<file path="src/rtl/hex_disp_pkg.sv">
// Shared definitions for the hex display scan path: digit width, the
// all-digits-dark select pattern, default timing values and the blink phase type.
package hex_disp_pkg;

   localparam int DIGIT_W             = 4;
   localparam int MAX_DIGITS          = 16;
   localparam int DEFAULT_TICK_DIV    = 50000;
   localparam int DEFAULT_BLINK_TICKS = 250;

   localparam logic [MAX_DIGITS-1:0] SEL_ALL_OFF = '1;

   typedef enum logic {
      PHASE_ON  = 1'b0,
      PHASE_OFF = 1'b1
   } blink_phase_e;

   // Counter width for a modulus, never less than one bit.
   function automatic int cnt_width(input int modulus);
      return (modulus > 1) ? $clog2(modulus) : 1;
   endfunction

endpackage

</file>
<file path="src/rtl/hex_scan_driver_if.sv">
// Valid/ready load port of the hex scan driver: a source pushes a full
// multi-digit hex value, the driver accepts it when its shadow buffer is free.
interface hex_scan_driver_if
   import hex_disp_pkg::*;
#(
   parameter int NUM_DIGITS = 4
) ();

   logic                            load_valid;
   logic [DIGIT_W*NUM_DIGITS-1:0]   load_data;
   logic                            load_ready;

   modport master (
      output load_valid,
      output load_data,
      input  load_ready
   );

   modport slave (
      input  load_valid,
      input  load_data,
      output load_ready
   );

endinterface

</file>
<file path="src/rtl/scan_tick_gen.sv">
// Scan prescaler: counts 0..TICK_DIV-1 and wraps; tick is high for the
// single cycle in which the count sits at TICK_DIV-1.
module scan_tick_gen
   import hex_disp_pkg::*;
#(
   parameter int TICK_DIV = DEFAULT_TICK_DIV
) (
   input  logic clk,
   input  logic reset_n,
   output logic tick
);

   localparam int            CW   = cnt_width(TICK_DIV);
   localparam logic [CW-1:0] LAST = CW'(TICK_DIV - 1);

   logic [CW-1:0] count_q;
   logic [CW-1:0] count_d;

   always_comb begin
      count_d = count_q + CW'(1);
      if (count_q == LAST) begin
         count_d = '0;
      end
   end

   always_ff @(posedge clk or negedge reset_n) begin
      if (!reset_n) begin
         count_q <= '0;
      end else begin
         count_q <= count_d;
      end
   end

   assign tick = (count_q == LAST);

endmodule

</file>
<file path="src/rtl/hex_scan_driver.sv">
// Multiplexed hex display feeder: double-buffers a loaded value, commits it only
// at frame boundaries, and scans one nibble per step with blanking and blink.
module hex_scan_driver
   import hex_disp_pkg::*;
#(
   parameter int NUM_DIGITS  = 4,
   parameter int TICK_DIV    = DEFAULT_TICK_DIV,
   parameter int BLINK_TICKS = DEFAULT_BLINK_TICKS
) (
   input  logic                  clk,
   input  logic                  reset_n,
   hex_scan_driver_if.slave      load_if,
   input  logic                  blank_lz,
   input  logic                  blink_en,
   output logic [DIGIT_W-1:0]    digit_nibble,
   output logic [NUM_DIGITS-1:0] digit_sel_n
);

   localparam int DW = DIGIT_W * NUM_DIGITS;
   localparam int IW = cnt_width(NUM_DIGITS);
   localparam int BW = cnt_width(BLINK_TICKS);

   localparam logic [IW-1:0]         LAST_IDX   = IW'(NUM_DIGITS - 1);
   localparam logic [BW-1:0]         LAST_BLINK = BW'(BLINK_TICKS - 1);
   localparam logic [NUM_DIGITS-1:0] SEL_OFF    = SEL_ALL_OFF[NUM_DIGITS-1:0];

   if (NUM_DIGITS < 2 || NUM_DIGITS > MAX_DIGITS) begin : g_bad_digits
      $error("hex_scan_driver: NUM_DIGITS out of range");
   end
   if (TICK_DIV < 2) begin : g_bad_tick
      $error("hex_scan_driver: TICK_DIV must be at least 2");
   end
   if (BLINK_TICKS < 1) begin : g_bad_blink
      $error("hex_scan_driver: BLINK_TICKS must be at least 1");
   end

   logic tick;
   logic frame_end;
   logic accept;
   logic commit;
   logic upper_nonzero;
   logic blank;
   logic blink_off;

   logic [IW-1:0]         scan_idx_q,  scan_idx_d;
   logic                  pending_q,   pending_d;
   logic [DW-1:0]         shadow_q,    shadow_d;
   logic [DW-1:0]         disp_q,      disp_d;
   logic [BW-1:0]         blink_cnt_q, blink_cnt_d;
   blink_phase_e          phase_q,     phase_d;
   logic [DIGIT_W-1:0]    nibble_q,    nibble_d;
   logic [NUM_DIGITS-1:0] sel_q,       sel_d;

   scan_tick_gen #(
      .TICK_DIV (TICK_DIV)
   ) u_tick (
      .clk     (clk),
      .reset_n (reset_n),
      .tick    (tick)
   );

   assign frame_end = tick && (scan_idx_q == LAST_IDX);
   assign accept    = load_if.load_valid && !pending_q;
   assign commit    = frame_end && pending_q;

   // A new value sits in the shadow until the last digit of a frame has been
   // shown, so a frame is always drawn entirely from one loaded value.
   always_comb begin
      pending_d = pending_q;
      shadow_d  = shadow_q;
      disp_d    = disp_q;
      if (accept) begin
         shadow_d  = load_if.load_data;
         pending_d = 1'b1;
      end else if (commit) begin
         disp_d    = shadow_q;
         pending_d = 1'b0;
      end
   end

   always_comb begin
      scan_idx_d  = scan_idx_q;
      blink_cnt_d = blink_cnt_q;
      phase_d     = phase_q;
      if (tick) begin
         scan_idx_d = (scan_idx_q == LAST_IDX) ? '0 : scan_idx_q + IW'(1);
         if (blink_cnt_q == LAST_BLINK) begin
            blink_cnt_d = '0;
            phase_d     = (phase_q == PHASE_ON) ? PHASE_OFF : PHASE_ON;
         end else begin
            blink_cnt_d = blink_cnt_q + BW'(1);
         end
      end
   end

   // Leading-zero test: the current digit is blank when it and every more
   // significant digit are zero; digit 0 always stays lit.
   always_comb begin
      upper_nonzero = 1'b0;
      for (int k = 0; k < NUM_DIGITS; k++) begin
         if (k >= int'(scan_idx_q) && disp_q[DIGIT_W*k +: DIGIT_W] != '0) begin
            upper_nonzero = 1'b1;
         end
      end
      blank     = blank_lz && (scan_idx_q != '0) && !upper_nonzero;
      blink_off = blink_en && (phase_q == PHASE_OFF);
   end

   always_comb begin
      nibble_d = disp_q[DIGIT_W*scan_idx_q +: DIGIT_W];
      sel_d    = ~(NUM_DIGITS'(1) << scan_idx_q);
      if (blank || blink_off) begin
         sel_d = SEL_OFF;
      end
   end

   always_ff @(posedge clk or negedge reset_n) begin
      if (!reset_n) begin
         scan_idx_q  <= '0;
         pending_q   <= 1'b0;
         shadow_q    <= '0;
         disp_q      <= '0;
         blink_cnt_q <= '0;
         phase_q     <= PHASE_ON;
         nibble_q    <= '0;
         sel_q       <= SEL_OFF;
      end else begin
         scan_idx_q  <= scan_idx_d;
         pending_q   <= pending_d;
         shadow_q    <= shadow_d;
         disp_q      <= disp_d;
         blink_cnt_q <= blink_cnt_d;
         phase_q     <= phase_d;
         nibble_q    <= nibble_d;
         sel_q       <= sel_d;
      end
   end

   assign load_if.load_ready = !pending_q;
   assign digit_nibble       = nibble_q;
   assign digit_sel_n        = sel_q;

endmodule

</file>
<file path="src/flat_wrapper.sv">
// flat-port wrapper written by rule: the top's interface ports become plain ports
module hex_scan_driver_flat import hex_disp_pkg::*;
#(
   parameter int NUM_DIGITS  = 4,
   parameter int TICK_DIV    = DEFAULT_TICK_DIV,
   parameter int BLINK_TICKS = DEFAULT_BLINK_TICKS
)
  (clk, reset_n, blank_lz, blink_en, digit_nibble, digit_sel_n, load_if_load_valid, load_if_load_data, load_if_load_ready);
  hex_scan_driver_if #(.NUM_DIGITS(NUM_DIGITS)) load_if_i ();
  input  logic clk;
  input  logic reset_n;
  input  logic blank_lz;
  input  logic blink_en;
  output logic [DIGIT_W-1:0] digit_nibble;
  output logic [NUM_DIGITS-1:0] digit_sel_n;
  input wire logic [$bits(load_if_i.load_valid)-1:0] load_if_load_valid;
  input wire logic [$bits(load_if_i.load_data)-1:0] load_if_load_data;
  output wire logic [$bits(load_if_i.load_ready)-1:0] load_if_load_ready;
  assign load_if_i.load_valid = load_if_load_valid;
  assign load_if_i.load_data = load_if_load_data;
  assign load_if_load_ready = load_if_i.load_ready;
  hex_scan_driver #(.NUM_DIGITS(NUM_DIGITS), .TICK_DIV(TICK_DIV), .BLINK_TICKS(BLINK_TICKS)) u_core (.clk(clk), .reset_n(reset_n), .load_if(load_if_i), .blank_lz(blank_lz), .blink_en(blink_en), .digit_nibble(digit_nibble), .digit_sel_n(digit_sel_n));
endmodule
</file>
<file path="config.mk">
export PLATFORM = asap7
export DESIGN_NAME = hex_scan_driver_flat
export DESIGN_NICKNAME = d
export VERILOG_FILES = /design/src/rtl/hex_disp_pkg.sv /design/src/rtl/hex_scan_driver_if.sv /design/src/rtl/scan_tick_gen.sv /design/src/rtl/hex_scan_driver.sv /design/src/flat_wrapper.sv
export SDC_FILE = /design/constraint.sdc
export NUM_CORES = 1
export LEC_CHECK = 0
export ABC_AREA = 0
export BUFFER_PORTS_ARGS = -buffer_cell BUFx2_ASAP7_75t_R
export CORE_UTILIZATION = 60
export CORNER = TC
export CTS_CLUSTER_DIAMETER = 30
export DETAILED_ROUTE_END_ITERATION = 10
export PLACE_DENSITY = 0.88
export SLEW_MARGIN = 30
export SYNTH_ARGS = -nofsm -noshare
export SYNTH_HDL_FRONTEND = slang
export SYNTH_SLANG_ARGS = --single-unit
</file>
<file path="constraint.sdc">
# times in ps, capacitances in fF
create_clock -name clk -period 490 [get_ports clk]
set_input_delay 49 -clock clk [delete_from_list [all_inputs] [get_ports clk]]
set_output_delay 49 -clock clk [all_outputs]
set_load 2 [all_outputs]
</file>
Word level (Yosys, flattened, before mapping). Index checks and enable logic that the tools add are counted.

Bitwise operators: 2. Add/subtract/negate cells: 3. Multiplexer cells: 11. Shifts and indexed selects: 2. Equal/unequal tests: 3. Reductions and logical operators: 20. Order comparisons: 3.

Operator list (number): $add 16x1->16 const B (1); $eq 16x16->1 const B (1); $mux 16 (1); $reduce_bool 4->1 (4); $shiftx 16x5->4 (1); $logic_and 1x1->1 (9); $add 8x1->8 const B (1); $eq 8x8->1 const B (1); $mux 8 (1); $mux 1 (7); $ge 1x2->1 const A (2); $mux 4 (1); $not 4->4 (1); $reduce_and 2->1 (2); $reduce_bool 2->1 (2); $shl 1x2->4 const A (1); $add 2x1->2 const B (1); $eq 2x2->1 const B (1); $ge 2x2->1 const A (1); $logic_not 1->1 (2); $mux 2 (1); $logic_or 1x1->1 (1); $not 1->1 (1).

Output and inout bits: 9. Register bits: 68. Input port bits: 21.

Depth between registers and ports, before layout.
Depth after elaboration: 10. Gate-level depth with buffers: 7.

Cells and area by module. From an unflattened synthesis, not the netlist that was laid out.

Cell total of the unflattened synthesis: 273. Area total of the unflattened synthesis: 44.848 µm².

By module, submodules not included: hex_scan_driver (seq. area each 19.712 µm², cells an instance 206, instances 1, area each 33.782 µm²); scan_tick_gen (seq. area each 6.065 µm², cells an instance 67, instances 1, area each 11.066 µm²).

Worst setup path after synthesis. Ideal clock, no wire load.

Path type: reg2reg. Start: register u_core.u_tick.count_q[0]. End: register u_core.u_tick.count_q[15]. Slack: 174.4 ps. Arrival: 307.2 ps. Buffers on the path: 1. Data required time: 481.5 ps. Stages on the path, launching flop included: 7. Cell sequence: DFFASRHQNx1 OR5x1 BUFx6f OR4x2 OR4x1 OA211x2 AO21x2.

Longest elaborated chain between the ends: 2. Elaborated cells on any way between the ends: 3. Those cells by class: add/sub (1); eq/ne (1); mux (1).

RTL lines: start: declaration (line scan_tick_gen.sv:16) `logic [CW-1:0] count_q;`; start signal: assignment (line scan_tick_gen.sv:30) `count_q <= count_d;`; $add 16x1->16 / $eq 16x16->1 (equally long branches) (line scan_tick_gen.sv:20, scan_tick_gen.sv:21); $mux 16 * (line scan_tick_gen.sv:21) `if (count_q == LAST) begin`; net u_core.u_tick.count_d[15] (line scan_tick_gen.sv:17) `logic [CW-1:0] count_d;`.

Mark *: on every way through the listed nets, which the timed path passes. The rest lies on a longest branch. A chain may end at the register's enable or synchronous reset.

Worst setup path after layout.
Start: register u_core.u_tick.count_q[0]. End: register u_core.disp_q[9].

Longest elaborated chain between the ends: 4.

RTL lines: $eq 16x16->1 (line scan_tick_gen.sv:34) `assign tick = (count_q == LAST);`; $logic_and 1x1->1 (line hex_scan_driver.sv:62) `assign frame_end = tick && (scan_idx_q == LAST_IDX);`; $logic_and 1x1->1 (line hex_scan_driver.sv:64) `assign commit = frame_end && pending_q;`; $reduce_and 2->1 (no source line); end signal: assignment (line hex_scan_driver.sv:131) `disp_q <= disp_d;`; end: declaration (line hex_scan_driver.sv:48) `logic [DW-1:0] disp_q, disp_d;`.

Every way passes these cells.

==> reports/metrics.csv <==
stage,metric,value,unit
setup_path,cp.required,545,ps
setup_path,setup.worst_path.start_class,register,
routing,dr_wl_m3,359,µm
setup_path,crit_chain,"OR3x1, OR2x2, OR4x1, NOR2x1, AOI21x1",
die,num_rows,31,
timing,tns,0,ps
setup_path,timing.rr.end,u_core.disp_q[9],
setup_path,r2r-start,u_core.u_tick.count_q[0],
timing,fin_skew,6.367,ps
setup_path,rrSetupSlack,123,ps
placement,dpl.cell_count,428,
layout,layout.nets,414,
routing,ant_nets,0,
routing,num_vias,2918,
setup_path,setup.worst_path.end_class,register,
placement,gp_congestion,0.5650,
die,die_w,10.67,µm
placement,dpl_cell_area,51.18,µm²
timing,drv_slew,0,
synthesis,syn_inst,280,
clock_tree,path_clk_slew,31,ps
synthesis,ys_warn_count,1,
layout,area_growth,18.91,%
layout,finalNonFillerCells,460,
layout,num_antenna_cells,0,
setup_path,r2r_cells,5,
die,start_util,62.38,%
job,drv_cap,0,
routing,drc,0,
global_route,gr-usage-m3,16.08,%
synthesis,ys_ff_latch,68,
global_route,grtUsagem4,3.390,%
pwr,power_leakage,37.31,nW
timing,worst_pin_slew,162.7,ps
setup_path,crit_type,reg -> reg,
pwr,finalPower,0.2274,mW
clock_tree,clock_path_buffers,2,
layout,utilization,74.17,%
setup_path,slowest_stage,NOR2x1,
clock_tree,cts_root_buf,BUFx2,
hold_path,hold_path_class,in -> async,
routing,drt_wl_total,697,µm
synthesis,avgSynthCellArea,0.1611,µm²
pwr,vdd_drop_max,1.046,mV
clock_tree,clock-sinks,68,
die,core_area,72.32,µm²
routing,wl_m2,238,µm
clock_tree,cts_tree,done,
status,status,"complete, no violations",
clock_tree,cts_made_buffers,9,
clock_tree,insertion_delay,64,ps
placement,dp_hpwl,506,µm
synthesis,yosysSeqAreaShare,57.14,%
global_route,grt-busiest-layer,M2,
global_route,grt_max_degree,39,
timing,setup_viol,0,
synthesis,synth_cell_types,25,
setup_path,crit_fanout,16,
pwr,p_sw,0.06947,mW
pwr,clkPwrFrac,39.8,%
layout,finish.instance_area,53.64,µm²
routing,via_per_inst,6.343,
die,dieHeight,10.67,µm
routing,drtIter0Drc,92,
die,die-area,113.8,µm²
timing,finalHoldViolations,0,
timing,rsz0062_at_grt,no,
timing,fin_crit,367.0,ps
pwr,combPwrFrac,9.2,%
synthesis,syn-cell-area,45.11,µm²
pwr,power_density,4240,nW/µm²
layout,fillCellCount,356,
pwr,seqPwrFrac,51.0,%
pwr,sw_frac_of_total,30.54,%
die,num_io_pins,30,
placement,port_buffers,29,
setup_path,cp_slowest_stage_delay,97,ps
clock_tree,clock_tree.htree_level_count,3,
routing,wl_m4,75,µm
global_route,overflow,0,
layout,drive_gt1_share,28.64,%
pwr,internal_power,0.1579,mW
timing,fin_crit_sh,74.91,%
global_route,grt_use_m2,18.53,%
setup_path,cp-startpoint,u_core.u_tick.count_q[0],
global_route,grt_pass1_wl,1200,µm
global_route,grt_usage,8.367,%
clock_tree,post_cts_resized,0,
timing,max_slew_margin,49.17,%
setup_path,worstPathArrival,422,ps
routing,routedWlPerCell,1.515,µm
global_route,grt_pass1_vias,2668,
routing,drt_pass1_iterations,4,
timing,fmax,2.724,GHz
-- per-stage QoR --
step	setup WS, ps	hold WS (ps)
after floorplan	174.4	22.33
after global placement	142.0	58.23
after global routing	110.7	2.274
after CTS	124.3	0.2041
final	123.0	0.5452
after detailed placement	131.8	59.39
-- cell families (layout without fill, tap and decap cells) --
kind of cell	after synthesis	in the layout	share of synthesized area [%]
simple gates	94	94	18.81
other cells	1	68	0.09696
flops	68	68	57.14
xor+xnor	12	12	4.266
buf+inv	42	93	4.945
compound gates	63	63	14.74
-- repair_timing --
action                    CTS  global route
setup buffers               0             0
hold endpoints to repair    5            11
hold buffers                5            11
-- cell type report --
cell class | count | area (µm²) | area share, %
Clock buffer | 15 | 1.225 | 2.283
Multi-Input combinational cell | 169 | 17.06 | 31.80
Inverter | 31 | 1.356 | 2.528
Tie cell | 68 | 2.974 | 5.545
Tap cell | 62 | 1.808 | 3.370
Clock inverter | 1 | 0.07290 | 0.1359
Timing Repair Buffer | 46 | 3.368 | 6.279
Sequential cell | 68 | 25.78 | 48.06
-- power groups by stage --
stage	Combinational, mW	Sequential, mW	Clock (mW)
2_1_floorplan	0.0120	0.119	0
3_3_place_gp	0.0182	0.119	0
3_5_place_dp	0.0185	0.119	0
4_1_cts	0.0193	0.116	0.0908
5_1_grt	0.0225	0.116	0.0956
6_report	0.0210	0.116	0.0905
-- layer usage --
layer / share of wire (%) / vias to the layer above
M1: - / 1085
M2: 34 / 1618
M3: 52 / 191
M4: 11 / 24
M5: 3.3 / 0
M6: 0 / 0
M7: 0 / -
-- worst max-delay path by stage --
stage	end	slack, ps	cells past startpoint
floorplan	u_core.u_tick.count_q[15]	174	6
global placement	u_core.disp_q[11]	142	5
detailed placement	u_core.disp_q[4]	132	5
CTS	u_core.disp_q[5]	124	5
global route	u_core.disp_q[10]	111	5
finish	u_core.disp_q[9]	123	5
-- placed cells by master, fill, tap and decap left out, drive strengths merged --
cell,count
OA211,7
NAND2,9
BUF,61
AOI21,16
AO21,23
OR3,18
AND3,7
OR5,3
OA21,3
AND2,20
XOR2,4
OAI21,13
NOR2,19
DFFASRHQN,68
AND4,2
XNOR2,8
INV,32
OR2,8
AO32,1
AND5,1
TIEHI,68
OR4,7
-- synth_stat cells, drive strengths merged --
master     instances  area share, %
AND2              20            3.9
AND3               7            1.4
AND4               2           0.45
AND5               1           0.26
AO21              23            4.5
AO32               1           0.26
AOI21             16            4.1
BUF               11            1.9
DFFASRHQN         68             57
INV               31            3.0
NAND2              9            1.7
NOR2              19            3.7
OA21               3           0.68
OA211              7            1.8
OAI21             13            3.4
OR2                8            1.6
OR3               18            3.5
OR4                7            1.6
OR5                3           0.78
TIEHI              1          0.097
XNOR2              8            2.8
XOR2               4            1.4
-- flip-flops by register name, indices dropped and copies added, names as in the netlist --
name and cells:
u_core.blink_cnt_q 8, u_core.digit_nibble 4, u_core.digit_sel_n 4, u_core.disp_q 16, u_core.pending_q 1, u_core.phase_q 1, u_core.scan_idx_q 2, u_core.shadow_q 16
u_core.u_tick.count_q 16
-- critical path: cells and delay by family (launching register included) --
| kind | cells | cell delay, ps |
|---|---|---|
| AO/OA/AOI/OAI | 1 | 22 |
| flip-flops | 1 | 81 |
| AND/OR/NAND/NOR | 4 | 250 |
No activity file was read; power rests on OpenSTA's default activity.
